The PDK used here is IHP SG13G2 with a modified .lib file: the timing, capacitance and power values were changed, while the .lef, .gds and wire RC files are unchanged. All results below are for the modified .lib, and differ from what the original PDK gives.

**config.mk**
```make
export PLATFORM = ihp-sg13g2
export DESIGN_NAME = oam_dma_controller
export DESIGN_NICKNAME = d
export VERILOG_FILES = /design/src/rtl/oam_dma_controller_pkg.sv /design/src/rtl/oam_dma_controller.sv
export SDC_FILE = /design/constraint.sdc
export NUM_CORES = 1
export LEC_CHECK = 0
export BUFFER_PORTS_ARGS = -buffer_cell sg13g2_buf_2
export CAP_MARGIN = 25
export CORE_ASPECT_RATIO = 0.9
export CORE_MARGIN = 25
export CORE_UTILIZATION = 57
export DETAILED_ROUTE_END_ITERATION = 7
export LIB_FILES = /design/modified/sg13g2_stdcell_typ_1p20V_25C.lib
export PLACE_DENSITY = 0.87
export SKIP_LAST_GASP = 1
export SLEW_MARGIN = 20
export SYNTH_ARGS = -nofsm -noshare
export SYNTH_HDL_FRONTEND = slang
export SYNTH_SLANG_ARGS = --single-unit
export TNS_END_PERCENT = 1
```
**constraint.sdc**
```tcl
create_clock -name I_CLK -period 3.04 [get_ports I_CLK]
set_input_delay 0.152 -clock I_CLK [delete_from_list [all_inputs] [get_ports I_CLK]]
set_output_delay 0.152 -clock I_CLK [all_outputs]
set_load 0.01 [all_outputs]
```
**src/rtl/oam_dma_controller_pkg.sv**
```systemverilog
// Shared definitions for the OAM DMA engine: register map, OAM geometry,
// echo-RAM fold mask, FSM encoding and the source-address mapping helper.
package oam_dma_controller_pkg;

    localparam logic [15:0] OAM_DMA_REG = 16'hFF46;
    localparam logic [15:0] OAM_BASE    = 16'hFE00;
    localparam int          OAM_LEN     = 160;
    localparam logic [15:0] ECHO_MASK   = 16'hDFFF;

    typedef enum logic [2:0] {
        ST_IDLE,
        ST_START,
        ST_READ,
        ST_WAIT,
        ST_WRITE,
        ST_DONE
    } dma_state_t;

    // Pages E0..FF mirror C0..DF, so the fetch address folds back onto work RAM.
    function automatic logic [15:0] map_src_addr(input logic [7:0] src, input logic [7:0] idx);
        logic [15:0] raw;
        raw = {src, idx};
        return (src >= 8'hE0) ? (raw & ECHO_MASK) : raw;
    endfunction

endpackage

```
**src/rtl/oam_dma_controller.sv**
```systemverilog
// OAM DMA engine behind FF46: copies {src,00..LENGTH-1} into OAM one byte at a time.
// Define OAM_DMA_RESTART_EN to let an FF46 write restart a transfer already in flight.
module oam_dma_controller
    import oam_dma_controller_pkg::*;
#(
    parameter logic [15:0] REG_ADDR     = OAM_DMA_REG,
    parameter logic [15:0] DEST_BASE    = OAM_BASE,
    parameter int          LENGTH       = OAM_LEN,
    parameter int          START_DELAY  = 1,
    parameter int          READ_LATENCY = 1
) (
    input  logic        I_CLK,
    input  logic        I_RESET,
    input  logic [15:0] I_IOREG_ADDR,
    input  logic [7:0]  I_IOREG_WDATA,
    input  logic        I_IOREG_WE_L,
    input  logic        I_IOREG_RE_L,
    output logic [7:0]  O_IOREG_RDATA,
    output logic [15:0] O_RDMA_ADDR,
    output logic        O_RDMA_RE_L,
    input  logic [7:0]  I_RDMA_DATA,
    output logic [15:0] O_WDMA_ADDR,
    output logic [7:0]  O_WDMA_DATA,
    output logic        O_WDMA_WE_L,
    output logic        O_DMA_ACTIVE,
    output logic        O_DMA_DONE
);

    localparam int               CNT_W       = 8;
    localparam logic [7:0]       LAST_IDX    = 8'(LENGTH - 1);
    localparam logic [CNT_W-1:0] START_LAST  = CNT_W'(START_DELAY - 1);
    localparam logic [CNT_W-1:0] WAIT_LAST   = CNT_W'(READ_LATENCY - 1);
    localparam dma_state_t       FIRST_STATE = (START_DELAY == 0) ? ST_READ : ST_START;

    dma_state_t       state, state_n;
    logic [7:0]       src, src_n;
    logic [7:0]       idx, idx_n;
    logic [CNT_W-1:0] cnt, cnt_n;
    logic [15:0]      rdma_addr, rdma_addr_n;
    logic [15:0]      wdma_addr, wdma_addr_n;
    logic [7:0]       wdma_data, wdma_data_n;
    logic             trigger;
    logic             dma_active;
    logic             accept;

    assign trigger    = !I_IOREG_WE_L && (I_IOREG_ADDR == REG_ADDR);
    assign dma_active = (state == ST_START) || (state == ST_READ) ||
                        (state == ST_WAIT)  || (state == ST_WRITE);

`ifdef OAM_DMA_RESTART_EN
    assign accept = trigger;
`else
    assign accept = trigger && !dma_active;
`endif

    always_ff @(posedge I_CLK) begin
        if (I_RESET) begin
            state     <= ST_IDLE;
            src       <= 8'h00;
            idx       <= 8'h00;
            cnt       <= '0;
            rdma_addr <= 16'h0000;
            wdma_addr <= 16'h0000;
            wdma_data <= 8'h00;
        end else begin
            state     <= state_n;
            src       <= src_n;
            idx       <= idx_n;
            cnt       <= cnt_n;
            rdma_addr <= rdma_addr_n;
            wdma_addr <= wdma_addr_n;
            wdma_data <= wdma_data_n;
        end
    end

    always_comb begin
        state_n     = state;
        src_n       = src;
        idx_n       = idx;
        cnt_n       = cnt;
        rdma_addr_n = rdma_addr;
        wdma_addr_n = wdma_addr;
        wdma_data_n = wdma_data;

        case (state)
            ST_START: begin
                if (cnt == START_LAST) state_n = ST_READ;
                else                   cnt_n   = cnt + 1'b1;
            end
            ST_READ: begin
                state_n = ST_WAIT;
                cnt_n   = '0;
            end
            ST_WAIT: begin
                if (cnt == WAIT_LAST) begin
                    state_n     = ST_WRITE;
                    wdma_addr_n = DEST_BASE + {8'h00, idx};
                    wdma_data_n = I_RDMA_DATA;
                end else begin
                    cnt_n = cnt + 1'b1;
                end
            end
            ST_WRITE: begin
                if (idx == LAST_IDX) begin
                    state_n = ST_DONE;
                end else begin
                    idx_n   = idx + 8'd1;
                    state_n = ST_READ;
                end
            end
            ST_DONE:  state_n = ST_IDLE;
            default:  state_n = ST_IDLE;
        endcase

        // An accepted trigger overrides whatever the sequencer was about to do.
        if (accept) begin
            src_n   = I_IOREG_WDATA;
            idx_n   = 8'h00;
            cnt_n   = '0;
            state_n = FIRST_STATE;
        end

        // Read address is registered on entry to READ so it is stable for the whole strobe.
        if (state_n == ST_READ) rdma_addr_n = map_src_addr(src_n, idx_n);
    end

    assign O_RDMA_ADDR   = rdma_addr;
    assign O_RDMA_RE_L   = (state != ST_READ);
    assign O_WDMA_ADDR   = wdma_addr;
    assign O_WDMA_DATA   = wdma_data;
    assign O_WDMA_WE_L   = (state != ST_WRITE);
    assign O_DMA_ACTIVE  = dma_active;
    assign O_DMA_DONE    = (state == ST_DONE);
    assign O_IOREG_RDATA = (!I_IOREG_RE_L && (I_IOREG_ADDR == REG_ADDR)) ? src : 8'hFF;

endmodule

```
**ihp-sg13g2_excerpts/config.mk**
```make
# Some lines of ihp-sg13g2/config.mk
# The design's config.mk overrides what is set with ?=.
export DONT_USE_CELLS += \
sg13g2_lgcp_1 \
sg13g2_sighold \
sg13g2_slgcp_1 \
sg13g2_dfrbp_2
export IO_PLACER_V ?= Metal2
export IO_PLACER_H ?= Metal3
export MIN_ROUTING_LAYER    ?= Metal2
export MAX_ROUTING_LAYER    ?= Metal5
```
**ihp-sg13g2_excerpts/tech.lef**
```lef
# Some lines of ihp-sg13g2/lef/sg13g2_tech.lef
LAYER Metal1
  TYPE ROUTING ;
  DIRECTION HORIZONTAL ;
  PITCH 0.42 ;
  WIDTH 0.16 ;
END Metal1
LAYER Metal2
  TYPE ROUTING ;
  DIRECTION VERTICAL ;
  PITCH 0.48 ;
  WIDTH 0.20 ;
END Metal2
LAYER Metal3
  TYPE ROUTING ;
  DIRECTION HORIZONTAL ;
  PITCH 0.42 ;
  WIDTH 0.20 ;
END Metal3
LAYER Metal4
  TYPE ROUTING ;
  DIRECTION VERTICAL ;
  PITCH 0.48 ;
  WIDTH 0.20 ;
END Metal4
LAYER Metal5
  TYPE ROUTING ;
  DIRECTION HORIZONTAL ;
  PITCH 0.42 ;
  WIDTH 0.20 ;
END Metal5
# Some lines of ihp-sg13g2/lef/sg13g2_stdcell.lef
SITE CoreSite
  CLASS CORE ;
  SIZE 0.48 BY 3.78 ;
END CoreSite
```
**ihp-sg13g2_excerpts/setRC.tcl**
```tcl
# Some lines of ihp-sg13g2/setRC.tcl
# Resistance in kohm and capacitance in pF, per um of wire. Final timing uses extracted values instead.
set_layer_rc -layer Metal2 -resistance 2.53519E-03 -capacitance 1.69121E-04
set_layer_rc -layer Metal3 -resistance 1.54329E-03 -capacitance 1.82832E-04
set_layer_rc -layer Metal4 -resistance 6.31424E-04 -capacitance 1.66454E-04
set_layer_rc -layer Metal5 -resistance 6.84051E-04 -capacitance 8.57431E-05
set_wire_rc -signal -resistance 2.07259E-03 -capacitance 1.73072E-04
set_wire_rc -clock -resistance 2.48603E-03 -capacitance 1.44812E-04
```
**ihp-sg13g2_excerpts/modified/cells.lib**
```liberty
/* Modified .lib (not the original IHP SG13G2 values) */
/* An excerpt, not the whole library; the values are the modified ones that the flow read. Cells:
   for some kinds of gate, the type with the most total area after synthesis of the first run. It
   also covers part of the worst setup path after layout of the first run. Delay tables are given
   for some arcs of that path, cut to the rows and columns near its slews and loads. Further tables
   are examples, with their first few index points only. Everything else is left out. */
/* /design/modified/sg13g2_stdcell_typ_1p20V_25C.lib (modified) */
library (sg13g2_stdcell_typ_1p20V_25C) {
  delay_model : table_lookup;
  capacitive_load_unit (1,pf);
  leakage_power_unit : "1pW";
  time_unit : "1ns";
  voltage_unit : "1V";
  input_threshold_pct_fall : 50;
  input_threshold_pct_rise : 50;
  nom_voltage : 1.2;
  output_threshold_pct_fall : 50;
  output_threshold_pct_rise : 50;
  slew_lower_threshold_pct_fall : 20;
  slew_lower_threshold_pct_rise : 20;
  slew_upper_threshold_pct_fall : 80;
  slew_upper_threshold_pct_rise : 80;
  power_lut_template (POWER_7x7ds1) {
    variable_1 : input_transition_time;
    variable_2 : total_output_net_capacitance;
  }
  lu_table_template (TIMING_DELAY_7x7ds1) {
    variable_1 : input_net_transition;
    variable_2 : total_output_net_capacitance;
  }
  power_lut_template (passive_POWER_7x1ds1) {
    variable_1 : input_transition_time;
  }
  cell (sg13g2_a21oi_1) {
    area : 9.072;
    cell_leakage_power : 230.099;
    pin (Y) {
      direction : "output";
      function : "!((A1*A2)+B1)";
      timing () {
        related_pin : "A2";
        timing_sense : negative_unate;
        timing_type : combinational;
        cell_fall (TIMING_DELAY_7x7ds1) {
          index_1 ("0.174, 0.3294");
          index_2 ("0.001, 0.0234");
          values ( \
            "0.140842, 0.320201", \
            "0.18139, 0.402336" \
          );
        }
      }
      internal_power () {
        related_pin : "B1";
        rise_power (POWER_7x7ds1) {
          index_1 ("0.0186, 0.0966");
          index_2 ("0.001, 0.0234, 0.039");
          values ( \
            "0.00229297, 0.00275047, 0.00270826", \
            "0.00223219, 0.00249601, 0.00254512" \
          );
        }
      }
    }
    pin (A1) {
      direction : "input";
      capacitance : 0.00210974;
    }
    pin (A2) {
      direction : "input";
      capacitance : 0.00213464;
    }
    pin (B1) {
      direction : "input";
      capacitance : 0.0020148;
    }
  }
  cell (sg13g2_and2_1) {
    area : 9.072;
    cell_leakage_power : 316.503;
    pin (X) {
      direction : "output";
      function : "(A*B)";
      timing () {
        related_pin : "A";
        timing_sense : positive_unate;
        timing_type : combinational;
        cell_rise (TIMING_DELAY_7x7ds1) {
          index_1 ("0.0186, 0.0966");
          index_2 ("0.001, 0.0234, 0.039");
          values ( \
            "0.106739, 0.217482, 0.287844", \
            "0.158564, 0.270874, 0.341114" \
          );
        }
      }
    }
    pin (A) {
      direction : "input";
      capacitance : 0.00193235;
    }
    pin (B) {
      direction : "input";
      capacitance : 0.00192745;
    }
  }
  cell (sg13g2_buf_1) {
    area : 7.2576;
    cell_leakage_power : 162.166;
    pin (X) {
      direction : "output";
      function : "A";
      timing () {
        related_pin : "A";
        timing_sense : positive_unate;
        timing_type : combinational;
        cell_rise (TIMING_DELAY_7x7ds1) {
          index_1 ("0.0186, 0.0966");
          index_2 ("0.001, 0.0234");
          values ( \
            "0.0497009, 0.115315", \
            "0.0829743, 0.149228" \
          );
        }
      }
    }
    pin (A) {
      direction : "input";
      capacitance : 0.00192388;
    }
  }
  cell (sg13g2_dfrbpq_1) {
    area : 48.9888;
    cell_leakage_power : 638.145;
    pin (Q) {
      direction : "output";
      function : "IQ";
      timing () {
        related_pin : "CLK";
        timing_sense : non_unate;
        timing_type : rising_edge;
        cell_rise (TIMING_DELAY_7x7ds1) {
          index_1 ("0.0186, 0.0966, 0.174");
          index_2 ("0.001, 0.0234");
          values ( \
            "0.186011, 0.263652", \
            "0.230721, 0.309045", \
            "0.261267, 0.339448" \
          );
        }
      }
    }
    pin (CLK) {
      direction : "input";
      capacitance : 0.00213265;
      internal_power () {
        rise_power (passive_POWER_7x1ds1) {
          index_1 ("0.0186, 0.0966, 0.174");
          values ( \
            "0.00883744, 0.0085284, 0.00854952" \
          );
        }
      }
    }
    pin (D) {
      direction : "input";
      capacitance : 0.00109311;
    }
    pin (RESET_B) {
      direction : "input";
      capacitance : 0.00391673;
    }
    ff (IQ,IQN) {
      clear : "RESET_B'";
      clocked_on : "CLK";
      next_state : "D";
    }
  }
  cell (sg13g2_inv_1) {
    area : 5.4432;
    cell_leakage_power : 74.3438;
    pin (Y) {
      direction : "output";
      function : "!(A)";
      timing () {
        related_pin : "A";
        timing_sense : negative_unate;
        timing_type : combinational;
        cell_rise (TIMING_DELAY_7x7ds1) {
          index_1 ("0.0186, 0.0966, 0.174");
          index_2 ("0.001, 0.0234");
          values ( \
            "0.0230325, 0.0950845", \
            "0.0446134, 0.142664", \
            "0.0553944, 0.180354" \
          );
        }
      }
    }
    pin (A) {
      direction : "input";
      capacitance : 0.00286745;
    }
  }
  cell (sg13g2_mux2_1) {
    area : 18.144;
    cell_leakage_power : 285.753;
    pin (X) {
      direction : "output";
      function : "(!S*A0)+(S*A1)";
      timing () {
        related_pin : "A0";
        timing_sense : positive_unate;
        timing_type : combinational;
        cell_rise (TIMING_DELAY_7x7ds1) {
          index_1 ("0.0186, 0.0966");
          index_2 ("0.001, 0.0234, 0.039");
          values ( \
            "0.108867, 0.206182, 0.267351", \
            "0.157805, 0.255578, 0.31688" \
          );
        }
      }
    }
    pin (A0) {
      direction : "input";
      capacitance : 0.00286397;
    }
    pin (A1) {
      direction : "input";
      capacitance : 0.00297115;
    }
    pin (S) {
      direction : "input";
      capacitance : 0.00520182;
    }
  }
  cell (sg13g2_nand2_1) {
    area : 7.2576;
    cell_leakage_power : 124.306;
    pin (Y) {
      direction : "output";
      function : "!(A*B)";
      internal_power () {
        related_pin : "B";
        rise_power (POWER_7x7ds1) {
          index_1 ("0.0186, 0.0966, 0.174");
          index_2 ("0.001, 0.0234, 0.039");
          values ( \
            "0.00113171, 0.00121731, 0.00120299", \
            "0.0010432, 0.00113833, 0.00114134", \
            "0.0011107, 0.00110255, 0.00112408" \
          );
        }
      }
    }
    pin (A) {
      direction : "input";
      capacitance : 0.00230874;
    }
    pin (B) {
      direction : "input";
      capacitance : 0.0023825;
    }
  }
  cell (sg13g2_nand4_1) {
    area : 10.8864;
    pin (Y) {
      direction : "output";
      function : "!(A*B*C*D)";
      timing () {
        related_pin : "D";
        timing_sense : negative_unate;
        timing_type : combinational;
        cell_fall (TIMING_DELAY_7x7ds1) {
          index_1 ("0.0186, 0.0966");
          index_2 ("0.001, 0.0234");
          values ( \
            "0.0895928, 0.281761", \
            "0.117498, 0.313184" \
          );
        }
      }
    }
    pin (A) {
      direction : "input";
      capacitance : 0.00229682;
    }
    pin (B) {
      direction : "input";
      capacitance : 0.00240827;
    }
    pin (C) {
      direction : "input";
      capacitance : 0.00242326;
    }
    pin (D) {
      direction : "input";
      capacitance : 0.00239947;
    }
  }
  cell (sg13g2_nor2_1) {
    area : 7.2576;
    cell_leakage_power : 92.0451;
    pin (Y) {
      direction : "output";
      function : "!(A+B)";
    }
    pin (A) {
      direction : "input";
      capacitance : 0.0022501;
    }
    pin (B) {
      direction : "input";
      capacitance : 0.0021601;
    }
  }
  cell (sg13g2_nor3_1) {
    area : 9.072;
    pin (Y) {
      direction : "output";
      function : "!(A+B+C)";
      timing () {
        related_pin : "C";
        timing_sense : negative_unate;
        timing_type : combinational;
        cell_rise (TIMING_DELAY_7x7ds1) {
          index_1 ("0.174, 0.3294, 0.6408");
          index_2 ("0.001, 0.0234");
          values ( \
            "0.134957, 0.441906", \
            "0.167202, 0.525645", \
            "0.213755, 0.66254" \
          );
        }
      }
    }
    pin (A) {
      direction : "input";
      capacitance : 0.00222813;
    }
    pin (B) {
      direction : "input";
      capacitance : 0.00223647;
    }
    pin (C) {
      direction : "input";
      capacitance : 0.00214508;
    }
  }
  cell (sg13g2_o21ai_1) {
    area : 9.072;
    cell_leakage_power : 214.022;
    pin (Y) {
      direction : "output";
      function : "!((A1+A2)*B1)";
      timing () {
        related_pin : "A2";
        timing_sense : negative_unate;
        timing_type : combinational;
        cell_rise (TIMING_DELAY_7x7ds1) {
          index_1 ("0.174, 0.3294");
          index_2 ("0.001, 0.0234");
          values ( \
            "0.188863, 0.499023", \
            "0.240687, 0.611596" \
          );
        }
      }
    }
    pin (A1) {
      direction : "input";
      capacitance : 0.00364127;
    }
    pin (A2) {
      direction : "input";
      capacitance : 0.00360785;
    }
    pin (B1) {
      direction : "input";
      capacitance : 0.0034664;
    }
  }
  cell (sg13g2_or4_1) {
    area : 14.5152;
    cell_leakage_power : 203.539;
    pin (X) {
      direction : "output";
      function : "(A+B+C+D)";
      timing () {
        related_pin : "A";
        timing_sense : positive_unate;
        timing_type : combinational;
        cell_rise (TIMING_DELAY_7x7ds1) {
          index_1 ("0.0186, 0.0966, 0.174");
          index_2 ("0.001, 0.0234, 0.039");
          values ( \
            "0.083762, 0.170117, 0.224906", \
            "0.137181, 0.223346, 0.278154", \
            "0.174095, 0.261791, 0.3164" \
          );
        }
      }
    }
    pin (A) {
      direction : "input";
      capacitance : 0.00201852;
    }
    pin (B) {
      direction : "input";
      capacitance : 0.00194778;
    }
    pin (C) {
      direction : "input";
      capacitance : 0.00192222;
    }
    pin (D) {
      direction : "input";
      capacitance : 0.00185819;
    }
  }
  cell (sg13g2_tiehi) {
    area : 7.2576;
    cell_leakage_power : 102.777;
    pin (L_HI) {
      direction : "output";
      function : "1";
    }
  }
  cell (sg13g2_xor2_1) {
    area : 14.5152;
    cell_leakage_power : 304.948;
    pin (X) {
      direction : "output";
      function : "(A^B)";
      timing () {
        related_pin : "B";
        timing_sense : non_unate;
        timing_type : combinational;
        cell_fall (TIMING_DELAY_7x7ds1) {
          index_1 ("0.3294, 0.6408");
          index_2 ("0.001, 0.0234");
          values ( \
            "0.200591, 0.486384", \
            "0.263737, 0.642725" \
          );
        }
      }
    }
    pin (A) {
      direction : "input";
      capacitance : 0.0052282;
    }
    pin (B) {
      direction : "input";
      capacitance : 0.00467341;
    }
  }
}
```
Results with the modified .lib:
### Yosys cells after proc, flatten, opt, wreduce, memory -nomap -nowiden

Index checks and enable logic that the tools add are counted.
Widths: inputs -> output; s select.

* bits in registers: 67
* input bits: 36
* output and inout port bits: 52
* logic and storage cells: 50

* add/subtract/negate cells: 3
* magnitude comparators: 1
* eq/ne operators: 11
* multiplexer cells: 13
* reductions and logical operators: 15

Operators with widths (number)
* $mux 8: 6
* $add 8x1->8 const B: 2
* $eq 16x16->1 const B: 1
* $pmux 8 s2: 1
* $mux 14: 1
* $mux 3: 4
* $pmux 3 s4: 1
* $add 10x9->11 const A: 1
* $eq 3x2->1 const B: 3
* $eq 8x8->1 const B: 1
* $ge 8x8->1 const B: 1
* $logic_not 8->1: 1
* $eq 3x3->1 const B: 2
* $reduce_and 2->1: 2
* $reduce_or 2->1: 2
* $eq 3x1->1 const B: 1
* $logic_and 1x1->1: 3
* $logic_not 1->1: 3
* $logic_or 1x1->1: 3
* $ne 3x2->1 const B: 1
* $ne 3x3->1 const B: 1
* $ne 2x2->1 const B: 1
* $reduce_bool 2->1: 1

### Logic depth before layout (Yosys ltp)

Gate-level depths: netlist of the first run.

* word-level depth: 9
* depth in mapped cells: 8
* depth with buffers taken out: 6

### Least setup slack after synthesis of the first run

OpenSTA, ideal clock, no wires.

* kind: register to register
* start point: register state[0]
* end point: register rdma_addr[10] (netlist: O_RDMA_ADDR[10])
* setup time: 161 ps
* arrival: 1327 ps
* required time: 2879 ps
* path slack: 1553 ps
* stages on the path, launching flop included: 8
* path buffers: 2
* clock period less this slack: 1487 ps
* cells stage by stage: dfrbpq_1 -> nor2_2 -> xnor2_1 -> or4_1 -> buf_2 -> buf_8 -> mux2_1 -> a21oi_1

* word-level cells in the longest chain between the ends: 8
* elaborated cells on any way between the ends: 16
* classes of those cells: eq/ne (5); mux (6); reduce/logical (5)

RTL lines
* start, declared: RTL line oam_dma_controller.sv:35 `dma_state_t state, state_n;`
* start signal, assigned: RTL line oam_dma_controller.sv:66 `state <= state_n;`
* $eq 3x1->1 / $eq 3x2->1 (equally long branches): RTL line oam_dma_controller.sv:47 `assign dma_active = (state == ST_START) || (state == ST_READ) ||`
* $logic_or 1x1->1 (2 in a row): RTL line oam_dma_controller.sv:47
* $logic_or 1x1->1 *: RTL line oam_dma_controller.sv:48 `(state == ST_WAIT) || (state == ST_WRITE);`
* via O_DMA_ACTIVE: RTL line oam_dma_controller.sv:25 `output logic O_DMA_ACTIVE,`
* $logic_not 1->1 *: RTL line oam_dma_controller.sv:53 `assign accept = trigger && !dma_active;`
* $logic_and 1x1->1 *: RTL line oam_dma_controller.sv:53
* $mux 3 / $mux 8 (equally long branches): RTL line oam_dma_controller.sv:116 `if (accept) begin`
* $eq 3x2->1 / $mux 14 (equally long branches): RTL line oam_dma_controller.sv:124, oam_dma_controller_pkg.sv:23
* end signal, assigned: RTL line oam_dma_controller.sv:70 `rdma_addr <= rdma_addr_n;`
* end, declared: RTL line oam_dma_controller.sv:39 `logic [15:0] rdma_addr, rdma_addr_n;`

Mark *: on every way through the listed nets, which the timed path passes. The rest lies on a longest branch.
A chain may end at the register's enable or synchronous reset.

### Worst setup path in the final report of the first run

* start point: register idx[2]
* end point: register rdma_addr[4] (netlist: O_RDMA_ADDR[4])

* word-level cells in the longest chain between the ends: 5
* elaborated cells on any way between the ends: 10
* classes of those cells: add/sub (1); eq/ne (2); mux (7)

RTL lines
* start, declared: RTL line oam_dma_controller.sv:37 `logic [7:0] idx, idx_n;`
* start signal, assigned: RTL line oam_dma_controller.sv:68 `idx <= idx_n;`
* $add 8x1->8 / $eq 8x8->1 (equally long branches): RTL line oam_dma_controller.sv:107, oam_dma_controller.sv:104
* $mux 8 / $mux 3 (equally long branches): RTL line oam_dma_controller.sv:104 `if (idx == LAST_IDX) begin`
* $mux 8 / $pmux 3 s4 (equally long branches): RTL line oam_dma_controller.sv:85 `case (state)`
* $mux 8 / $mux 3 (equally long branches): RTL line oam_dma_controller.sv:116
* $mux 14 / $eq 3x2->1 (equally long branches): RTL line oam_dma_controller_pkg.sv:23, oam_dma_controller.sv:124

Parallel ways exist; a longest one is shown, timed or not.

### Use of the excerpt's cells after synthesis of the first run

Cells by type
* dfrbpq_1: number 60, total area 2939.3 um^2
* nand2_1: number 61, total area 442.7 um^2
* a21oi_1: number 45, total area 408.2 um^2
* mux2_1: number 11, total area 199.6 um^2
* nor2_1: number 22, total area 159.7 um^2
* buf_1: number 18, total area 130.6 um^2
* inv_1: number 23, total area 125.2 um^2
* o21ai_1: number 13, total area 117.9 um^2
* and2_1: number 12, total area 108.9 um^2
* nor3_1: number 10, total area 90.7 um^2
* xor2_1: number 6, total area 87.1 um^2
* nand4_1: number 6, total area 65.3 um^2
* or4_1: number 2, total area 29.0 um^2
* tiehi: number 1, total area 7.3 um^2
* types not in the excerpt (17): number 37, total area 419.1 um^2
* all cells: number 327, total area 5330.7 um^2

### Cell delays on the worst setup path of the routed design of the first run

Extracted parasitics: loads include the wires, and delays are computed at the effective capacitance, not at the whole load.

* kind: register to register
* launch clock arrival: 0.3044 ns

Arcs
* dfrbpq_1: arc CLK to Q, edges rise to rise, input wire delay 0.0000 ns, input transition 0.0291 ns, fanout 4, output load 0.0173 pF, cell delay 0.2483 ns, output arrival 0.5528 ns
* nand4_1: arc D to Y, edges rise to fall, input wire delay 0.0003 ns, input transition 0.0928 ns, fanout 6, output load 0.0220 pF, cell delay 0.2989 ns, output arrival 0.8520 ns
* nor3_1: arc C to Y, edges fall to rise, input wire delay 0.0004 ns, input transition 0.2902 ns, fanout 3, output load 0.0194 pF, cell delay 0.4421 ns, output arrival 1.2945 ns
* xor2_1: arc B to X, edges rise to fall, input wire delay 0.0002 ns, input transition 0.4244 ns, fanout 2, output load 0.0124 pF, cell delay 0.3800 ns, output arrival 1.6746 ns
* o21ai_1: arc A2 to Y, edges fall to rise, input wire delay 0.0002 ns, input transition 0.2779 ns, fanout 1, output load 0.0060 pF, cell delay 0.3010 ns, output arrival 1.9758 ns
* a21oi_1: arc A2 to Y, edges rise to fall, input wire delay 0.0001 ns, input transition 0.2257 ns, fanout 1, output load 0.0044 pF, cell delay 0.1838 ns, output arrival 2.1596 ns

* arrival: 2.1597 ns
* required time: 3.1756 ns
* path slack: 1.0159 ns

Results with the modified .lib:
==> flow_summary.yaml, run 1 <==
status:
  status: "complete, but fails checks"
  violations: "max-fanout violations"
drt:
  drt-total-wl_mm: 11.72
  detailroute.via_count: 2586
  vias_per_cell: 5.310
  drt_iter0_drc: 148
  firstDrtPassIters: 4
  ant_nets: 0
  post_drt_wl_per_cell_um: 24.07
  drc: 0
floorplanning:
  num_rows: 23
  well_tap_count: 0
  die_area_um2: 21540
  top_level_ports: 88
  die_h_um: 141.7
  start_util: 0.6054
  core_um2: 8805
  die_x_um: 151.9
setup_path:
  cp-end-kind: "register"
  critPathLaunch: "idx[2]"
  cp_slowest_cell: "nor3_1"
  cp.arrival_ns: 2.16
  cp_slowest_stage_delay_ns: 0.44
  cp-start-kind: "register"
  criticalPathCategory: "register to register"
  r2r-start: "idx[2]"
  crit_fanout: 6
  required_ns: 3.18
  path_cells: "nand4_1 -> nor3_1 -> xor2_1 -> o21ai_1 -> a21oi_1"
placed_design:
  dpl_worst_slack_ns: 1.142
  port-buffer-count: 86
  routabilityCongestion: 0.4856
  dp_cells: 466
  place_hpwl_mm: 9.267
synthesis:
  ys.flop_type: "dfrbpq_1"
  synth_comb_area_leader: "simple AND/OR/NAND/NOR gates"
  muxShareOfSynthArea: 0.03744
  netlist-cell-type-count: 31
  ys_seq_area_frac: 0.5514
  synthesis.area_um2: 5331
  synth_xor_area_frac: 0.02723
  synthSimpleGateAreaFrac: 0.2189
  syn_inst: 327
  synth_compound_gate_area_share: 0.1007
  syn_avg_cell_area_um2: 16.30
  synth-seq-cells: 60
  ys_warn_count: 1
finish:
  layoutNonFillerInstCount: 487
  seq_area_um2: 2939
  diodes: 0
  multiInputGateArea_um2: 2048
  fin_util: 0.7830
  fill_cells: 374
  area_delta_synth_final_pct: 29.34
  nets: 521
  drive_above_1_share: 0.2279
sta:
  fin_skew_ns: 0.002640
  drv_fanout: 1
  max_slew_margin: 0.7406
  setup_viol: 0
  post-route-period-util: 0.6658
  final.setup.tns_ns: 0
  min_period_ns: 2.024
  hold_viol: 0
  rsz0062_at_grt: "false"
  setup_slack_ns: 1.016
  worst_pin_slew_ns: 0.6504
  hold-worst-slack_ns: 0.03853
  max_freq_ghz: 0.4941
  drv_slew: 0
clocking:
  cts_resized: 0
  cts_sinks: 60
  cts_buffers: 17
  cts_max_level: 4
  clk_latency_ns: 0.31
  postCtsSetupBuffers: 0
  cts_tree: "built"
  holdBufCountCts: 0
  path_clk_slew_ns: 0.03
  clockBufferDepth: 2
  clock_tree.root_cell: "buf_4"
pwr:
  sw_frac_of_total: 0.1584
  intPower_mw: 1.298
  power_density_nw_per_um2: 223.7
  p_clk_frac: 0.379
  switchingPower_mw: 0.2444
  p_leak_nw: 257.5
  ir_drop_uv: 2153
  seqPwrFrac: 0.569
  combinationalPowerShare: 0.052
global_route:
  grt_max_degree: 17
  grt-ovfl-total: 0
  antenna_found_initial: 0
  grt_pass1_wl_mm: 17.84
  grt_pass1_vias: 2629
  track_usage: 0.07482
worst_hold_path:
  hold_class: "input port to register"
  min_from: "I_RESET"
flow_run:
  cap_violations: 0
==> sequential cells by signal (all words and copies together) (netlist names) <==
name / count
cnt: 8
state: 3
src: 8
O_WDMA_DATA: 8
idx: 8
O_RDMA_ADDR: 16
O_WDMA_ADDR: 9
==> cell usage after synthesis (3+ instances only) <==
| master | number | share of area |
|---|---|---|
| mux2_1 | 11 | 0.037 |
| nand2_1 | 61 | 0.083 |
| nor2_1 | 22 | 0.030 |
| a21oi_1 | 45 | 0.077 |
| xnor2_1 | 4 | 0.011 |
| nand2b_1 | 5 | 0.0085 |
| buf_1 | 18 | 0.025 |
| nor4_1 | 4 | 0.0082 |
| and2_1 | 12 | 0.020 |
| inv_1 | 23 | 0.023 |
| dfrbpq_1 | 60 | 0.55 |
| nor3_1 | 10 | 0.017 |
| xor2_1 | 6 | 0.016 |
| nand3_1 | 3 | 0.0051 |
| nor2b_1 | 4 | 0.0068 |
| buf_2 | 3 | 0.0051 |
| o21ai_1 | 13 | 0.022 |
| nand4_1 | 6 | 0.012 |
==> power groups by stage <==
| stage | logic, mW | clock network (mW) | registers (mW) |
|---|---|---|---|
| after global placement | 0.0745 | 0 | 0.885 |
| final | 0.0800 | 0.585 | 0.878 |
| after global routing | 0.0898 | 0.630 | 0.878 |
| after floorplan | 0.0402 | 0 | 0.886 |
| after detailed placement | 0.0770 | 0 | 0.885 |
| after CTS | 0.0778 | 0.595 | 0.877 |
==> layout make-up <==
cell class                      instances  area share
Sequential cell                        60      0.4263
Timing Repair Buffer                  103      0.1311
Inverter                               24     0.01921
Clock buffer                           21     0.06211
Tie cell                               61     0.06421
Multi-Input combinational cell        218      0.2971
==> cell families after synthesis <==
family / after synthesis
buffers and inverters: 47
muxes: 11
DFF: 60
and+or+nand+nor: 138
xor gates and xnor gates: 10
AOI/OAI and AO/OA: 59
other: 2
==> worst max-delay path: cells and delay by family (launching register included) <==
kind                      cells  cell delay, ns
AOI/OAI and AO/OA             2            0.48
xor gates and xnor gates      1            0.38
DFF                           1            0.25
and+or+nand+nor               2            0.74
==> worst paths after layout <==
kind,cells after the start,endpoint,slack (ns)
max reg2reg,5,O_RDMA_ADDR[4],1.02
min reg2reg,2,O_WDMA_DATA[0],0.36
min,2,O_WDMA_DATA[0],0.04
max,5,O_RDMA_ADDR[4],1.02
==> metrics by stage <==
step	power [mW]	cell area [um2]
after global routing	1.598	6895
final	1.543	6895
after global placement	0.9591	6467
after CTS	1.550	6895
after detailed placement	0.9623	6467
after floorplan	0.9258	5759
==> cells in the final DEF, fill, tap and decap left out, drive strengths merged <==
cell / count
nor2b: 4
nor2: 24
tiehi: 60
and2: 12
nand3: 3
dfrbpq: 60
nor3: 10
or3: 2
xor2: 6
mux2: 11
a22oi: 1
nand4: 6
nand2: 61
or2: 1
or4: 2
buf: 124
a21oi: 45
inv: 24
and3: 2
tielo: 1
xnor2: 4
o21ai: 13
nand2b: 5
and4: 1
nor4: 5
==> per-layer routing <==
| layer | global-route usage | wire length (um) | up-vias |
|---|---|---|---|
| Metal2 | 0.2080 | 6931 | 1135 |
| Metal1 | - | - | 1372 |
| Metal4 | 0 | 346 | 2 |
| Metal5 | 0 | 23 | - |
| Metal3 | 0.1050 | 4421 | 77 |
No activity file was read; power rests on OpenSTA's default activity.
==> run 2: changes to the inputs <==
- CORE_UTILIZATION: 57 -> 53
- PLACE_DENSITY: 0.87 -> 0.82
- clock period: 3.04 -> 1.9 ns (I/O delays scaled with it)
Results with the modified .lib:
==> run 2 against run 1 <==
  * Sequential power rose by 59%
  * Flip-flop and latch count did not move
  * Critical path depth rose by 1
  * Highest routed layer unchanged
  * Global-route usage barely moved
  * Worst hold slack got worse by 0.022 ns
  * Largest power group unchanged
  * Cell area rose by 2.7%
  * Combinational power rose by 79%
  * Power rose by 62%
  * The run still ends with max-fanout violations unresolved
  * Maximum frequency rose by 16%
  * Count of clock-buffer cells in the layout did not move
  * First-iteration DRC count rose by 16%
==> flow_summary.yaml, run 2 (synthesis gave the netlist of run 1 again) <==
status:
  status: "complete, but fails checks"
  violations: "max-fanout violations"
drt:
  detailroute.via_count: 2657
  drt_iter0_drc: 171
  ant_nets: 0
  drc: 0
  drt-total-wl_mm: 11.96
  post_drt_wl_per_cell_um: 23.79
  vias_per_cell: 5.282
  firstDrtPassIters: 4
finish:
  postLayoutCellArea_um2: 7083
  area_delta_synth_final_pct: 32.88
  fin_util: 0.7428
  final_cell_mix: "buf_2, nand2_1, dfrbpq_1, tiehi, a21oi_1"
  layoutNonFillerInstCount: 503
  drive_above_1_share: 0.2207
  nets: 537
  mostFrequentLayoutCell: "buf_2"
  largest_reg_flops: 16
  diodes: 0
setup_path:
  criticalPathCategory: "register to register"
  critPathLaunch: "state[2]"
  r2r-start: "state[2]"
  cp.arrival_ns: 1.89
  cp-end-kind: "register"
  cp-start-kind: "register"
  crit_fanout: 7
  required_ns: 2.04
global_route:
  track_usage: 0.07527
  grt_pass1_wl_mm: 18.70
  antenna_found_initial: 0
  grt_max_degree: 17
  grt_pass1_vias: 2749
  grt-ovfl-total: 0
pwr:
  power.total_mw: 2.492
  p_leak_nw: 308.3
  ir_drop_uv: 5424
  power_density_nw_per_um2: 351.8
floorplanning:
  die_x_um: 155.7
  top_level_ports: 88
  well_tap_count: 0
  die_h_um: 145.1
  num_rows: 24
  core_um2: 9536
  die_area_um2: 22600
  start_util: 0.5590
worst_hold_path:
  hold_class: "input port to register"
  min_from: "I_RDMA_DATA[3]"
clocking:
  clock_tree.root_cell: "buf_4"
  path_clk_slew_ns: 0.03
  clk_latency_ns: 0.32
  cts_sinks: 60
  cts_tree: "built"
  clockBufferDepth: 2
  cts_max_level: 4
  cts_buffers: 17
sta:
  max_freq_ghz: 0.5711
  final.setup.tns_ns: 0
  worst_pin_slew_ns: 0.3944
  hold_viol: 0
  max_slew_margin: 0.8427
  min_period_ns: 1.751
  drv_fanout: 1
  fin_skew_ns: 0.01062
  post-route-period-util: 0.9215
  rsz0062_at_grt: "false"
  setup_viol: 0
  drv_slew: 0
placed_design:
  place_hpwl_mm: 9.394
  dp_cells: 471
  routabilityCongestion: 0.5047
  placed_cell_area_um2: 6503
  port-buffer-count: 86
flow_run:
  cap_violations: 0
==> run 2: per-stage QoR <==
stage,setup WS [ns],hold slack (ns)
5_1_grt,0.02810,0.0004815
6_report,0.1491,0.01636
2_1_floorplan,0.4125,0.2306
3_3_place_gp,0.2625,0.2972
4_1_cts,0.09333,0.006558
3_5_place_dp,0.1546,0.3067
==> run 2: path summary, 6_finish.rpt <==
kind,slack (ns),cells past startpoint,endpoint
worst max-delay path,0.15,6,O_RDMA_ADDR[15]
worst min register to register,0.36,2,O_WDMA_ADDR[3]
worst max register to register,0.15,6,O_RDMA_ADDR[15]
worst min-delay path,0.02,3,O_WDMA_DATA[3]
==> run 2: worst max-delay path, stage by stage, from the launching register on <==
cell	delay, ns
dfrbpq_1	0.30
buf_1	0.18
xnor2_1	0.25
or4_1	0.21
buf_1	0.20
mux2_1	0.30
a21oi_1	0.15
==> run 2: area by class of cell <==
| type | count | area [um2] |
|---|---|---|
| sequential | 60 | 2939 |
| fill | 448 | 2453 |
| multi-input combinational | 218 | 2048 |
| timing repair buffer | 119 | 1092 |
| tie | 61 | 442.7 |
| clock buffer | 21 | 428.2 |
| inverter | 24 | 132.5 |
==> run 2: timing repair <==
| action | CTS | global route |
|---|---|---|
| endpoints found under the setup margin | 0 | 2 |
| hold endpoints to repair | 11 | 0 |
| gates resized for setup | 0 | 0 |
| setup buffers | 0 | 3 |
| hold buffers | 8 | 0 |
==> run 2: report_power, final <==
group	total (mW)	internal (mW)	switching, mW
sequential	1.40	1.39	0.0102
combinational	0.143	0.0590	0.0841
clock	0.945	0.637	0.309
==> run 2: metal layers <==
layer	track usage	wire (um)	up-vias
Metal5	0	20	-
Metal4	0	299	2
Metal3	0.1095	4707	64
Metal2	0.2012	6936	1178
Metal1	-	-	1413
==> run 3: changes to the inputs <==
- CORE_UTILIZATION: 53 -> 48
- PLACE_DENSITY: 0.82 -> 0.78
- TNS_END_PERCENT: 1 -> 50
- clock period: 1.9 -> 1.5 ns (I/O delays scaled with it)
Results with the modified .lib:
==> run 3 against run 2 <==
  * The flow finishes with violations (max-fanout violations, negative setup slack)
  * Worst hold slack better by 0.068 ns
  * Global-route usage decreased by 0.39 points
  * Final cell count up 8.7%
  * Clock skew is 0.0068 ns lower
  * Cell area rose by 9.5%
  * Critical endpoint is now O_RDMA_ADDR[0]
  * Highest routed layer is now Metal4
==> flow_summary.yaml, run 3 (synthesis gave the netlist of run 1 again) <==
status:
  status: "complete, but fails checks"
  violations: "max-fanout violations, negative setup slack"
sta:
  drv_fanout: 1
  final.setup.tns_ns: -0.01741
  rsz0062_at_grt: "true"
  drv_slew: 0
  max_slew_margin: 0.8900
  max_freq_ghz: 0.6590
  worst_pin_slew_ns: 0.2758
  post-route-period-util: 1.012
  min_period_ns: 1.517
  hold_viol: 0
  setup_viol: 1
  setup_slack_ns: -0.01741
  fin_skew_ns: 0.003813
drt:
  detailroute.via_count: 2915
  post_drt_wl_per_cell_um: 24.08
  wl_metal3_mm: 5.212
  vias_per_cell: 5.329
  wl_metal2_mm: 7.332
  drt-total-wl_mm: 13.17
  top_layer: "Metal4"
  wl_metal4_um: 625
  drc: 0
  ant_nets: 0
  drt_iter0_drc: 190
  firstDrtPassIters: 4
clocking:
  clk_latency_ns: 0.31
  clockBufferDepth: 2
  clock_tree.root_cell: "buf_4"
  cts_max_level: 4
  cts_tree: "built"
  cts_sinks: 60
  cts_buffers: 17
  path_clk_slew_ns: 0.03
floorplanning:
  top_level_ports: 88
  die_area_um2: 24160
  core_um2: 10850
  start_util: 0.4913
  num_rows: 26
  die_x_um: 161.1
  well_tap_count: 0
  die_h_um: 150.0
global_route:
  grt_max_degree: 17
  grt-ovfl-total: 0
  antenna_found_initial: 0
  grt_pass1_vias: 2864
  track_usage: 0.07136
  grt_pass1_wl_mm: 18.91
setup_path:
  cp.arrival_ns: 1.66
  cp-end-kind: "register"
  crit_fanout: 5
  criticalPathCategory: "register to register"
  cp-start-kind: "register"
  required_ns: 1.64
finish:
  area_delta_synth_final_pct: 45.54
  largest_reg_flops: 16
  mostFrequentLayoutCell: "buf_2"
  diodes: 0
  multiInputGateArea_um2: 2219
  layoutNonFillerInstCount: 547
  fill_cells: 484
  final_cell_mix: "buf_2, tiehi, dfrbpq_1"
  drive_above_1_share: 0.3108
  seq_area_um2: 2945
  nets: 581
pwr:
  p_leak_nw: 410.1
  ir_drop_uv: 3903
  power_density_nw_per_um2: 416.0
placed_design:
  place_hpwl_mm: 9.740
  routabilityCongestion: 0.4968
  port-buffer-count: 86
  dpl_worst_slack_ns: -0.07906
  dp_cells: 497
worst_hold_path:
  hold_class: "input port to register"
flow_run:
  cap_violations: 0
-- run 3: cell types whose count changed in the layout (fill, tap and decap cells not counted), moves of 3 or more --
cell | previous run | this run
buf_8 | 16 | 24
a21oi_1 | 45 | 28
dfrbpq_2 | 0 | 3
buf_1 | 25 | 48
a21oi_2 | 0 | 17
nand2_2 | 0 | 10
dfrbpq_1 | 60 | 57
buf_4 | 1 | 4
nand2_1 | 61 | 51
buf_2 | 90 | 99
-- run 3: final timing paths --
| check | start | slack, ns | endpoint | cells after the start |
|---|---|---|---|---|
| max | idx[1] | -0.02 | O_RDMA_ADDR[0] | 8 |
| min | I_IOREG_WDATA[4] | 0.08 | src[4] | 4 |
| min reg2reg | O_WDMA_ADDR[2] | 0.36 | O_WDMA_ADDR[2] | 2 |
| max reg2reg | idx[1] | -0.02 | O_RDMA_ADDR[0] | 8 |
-- run 3: area by class of cell --
type,count,share of cell area
Multi-Input combinational cell,218,0.2860
Sequential cell,60,0.3796
Inverter,24,0.01731
Timing Repair Buffer,163,0.2049
Clock buffer,21,0.05519
Tie cell,61,0.05706
-- run 3: power by group --
part           internal (mW)  total (mW)  switching, mW
registers               1.77        1.78         0.0110
logic                  0.118       0.248          0.130
clock network          0.806        1.20          0.397
total                   2.69        3.23          0.538
-- run 3: routing by layer --
layer	GRT usage	vias up
Metal1	-	1497
Metal2	0.1884	1321
Metal3	0.1075	97
Metal4	0	0
Metal5	0	-
-- run 3: timing repair --
item	in CTS	in global routing
endpoints found under the setup margin	36	56
hold buffers	9	0
setup buffers	5	15
gates resized for setup	8	56
pin swaps	7	39
hold endpoints to repair	12	0
-- run 3: worst max-delay path, cell delays in order (launching register included) --
cell	delay (ns)
dfrbpq_1	0.22
nand4_1	0.15
buf_2	0.14
or3_1	0.18
a22oi_1	0.20
buf_2	0.17
buf_1	0.09
nand2_1	0.07
a21oi_2	0.12
-- run 3: per-stage QoR --
| step | hold WS [ns] | power (mW) | area, um2 | util |
|---|---|---|---|---|
| after global routing | 0.07832 | 3.347 | 7758 | 0.7151 |
| after CTS | 0.06707 | 3.184 | 7350 | 0.6774 |
| final | 0.08396 | 3.228 | 7758 | 0.7151 |
| after floorplan | 0.2106 | 1.876 | 5759 | - |
| after global placement | 0.2737 | 1.956 | 6701 | 0.6176 |
| after detailed placement | 0.2812 | 1.963 | 6701 | 0.6176 |
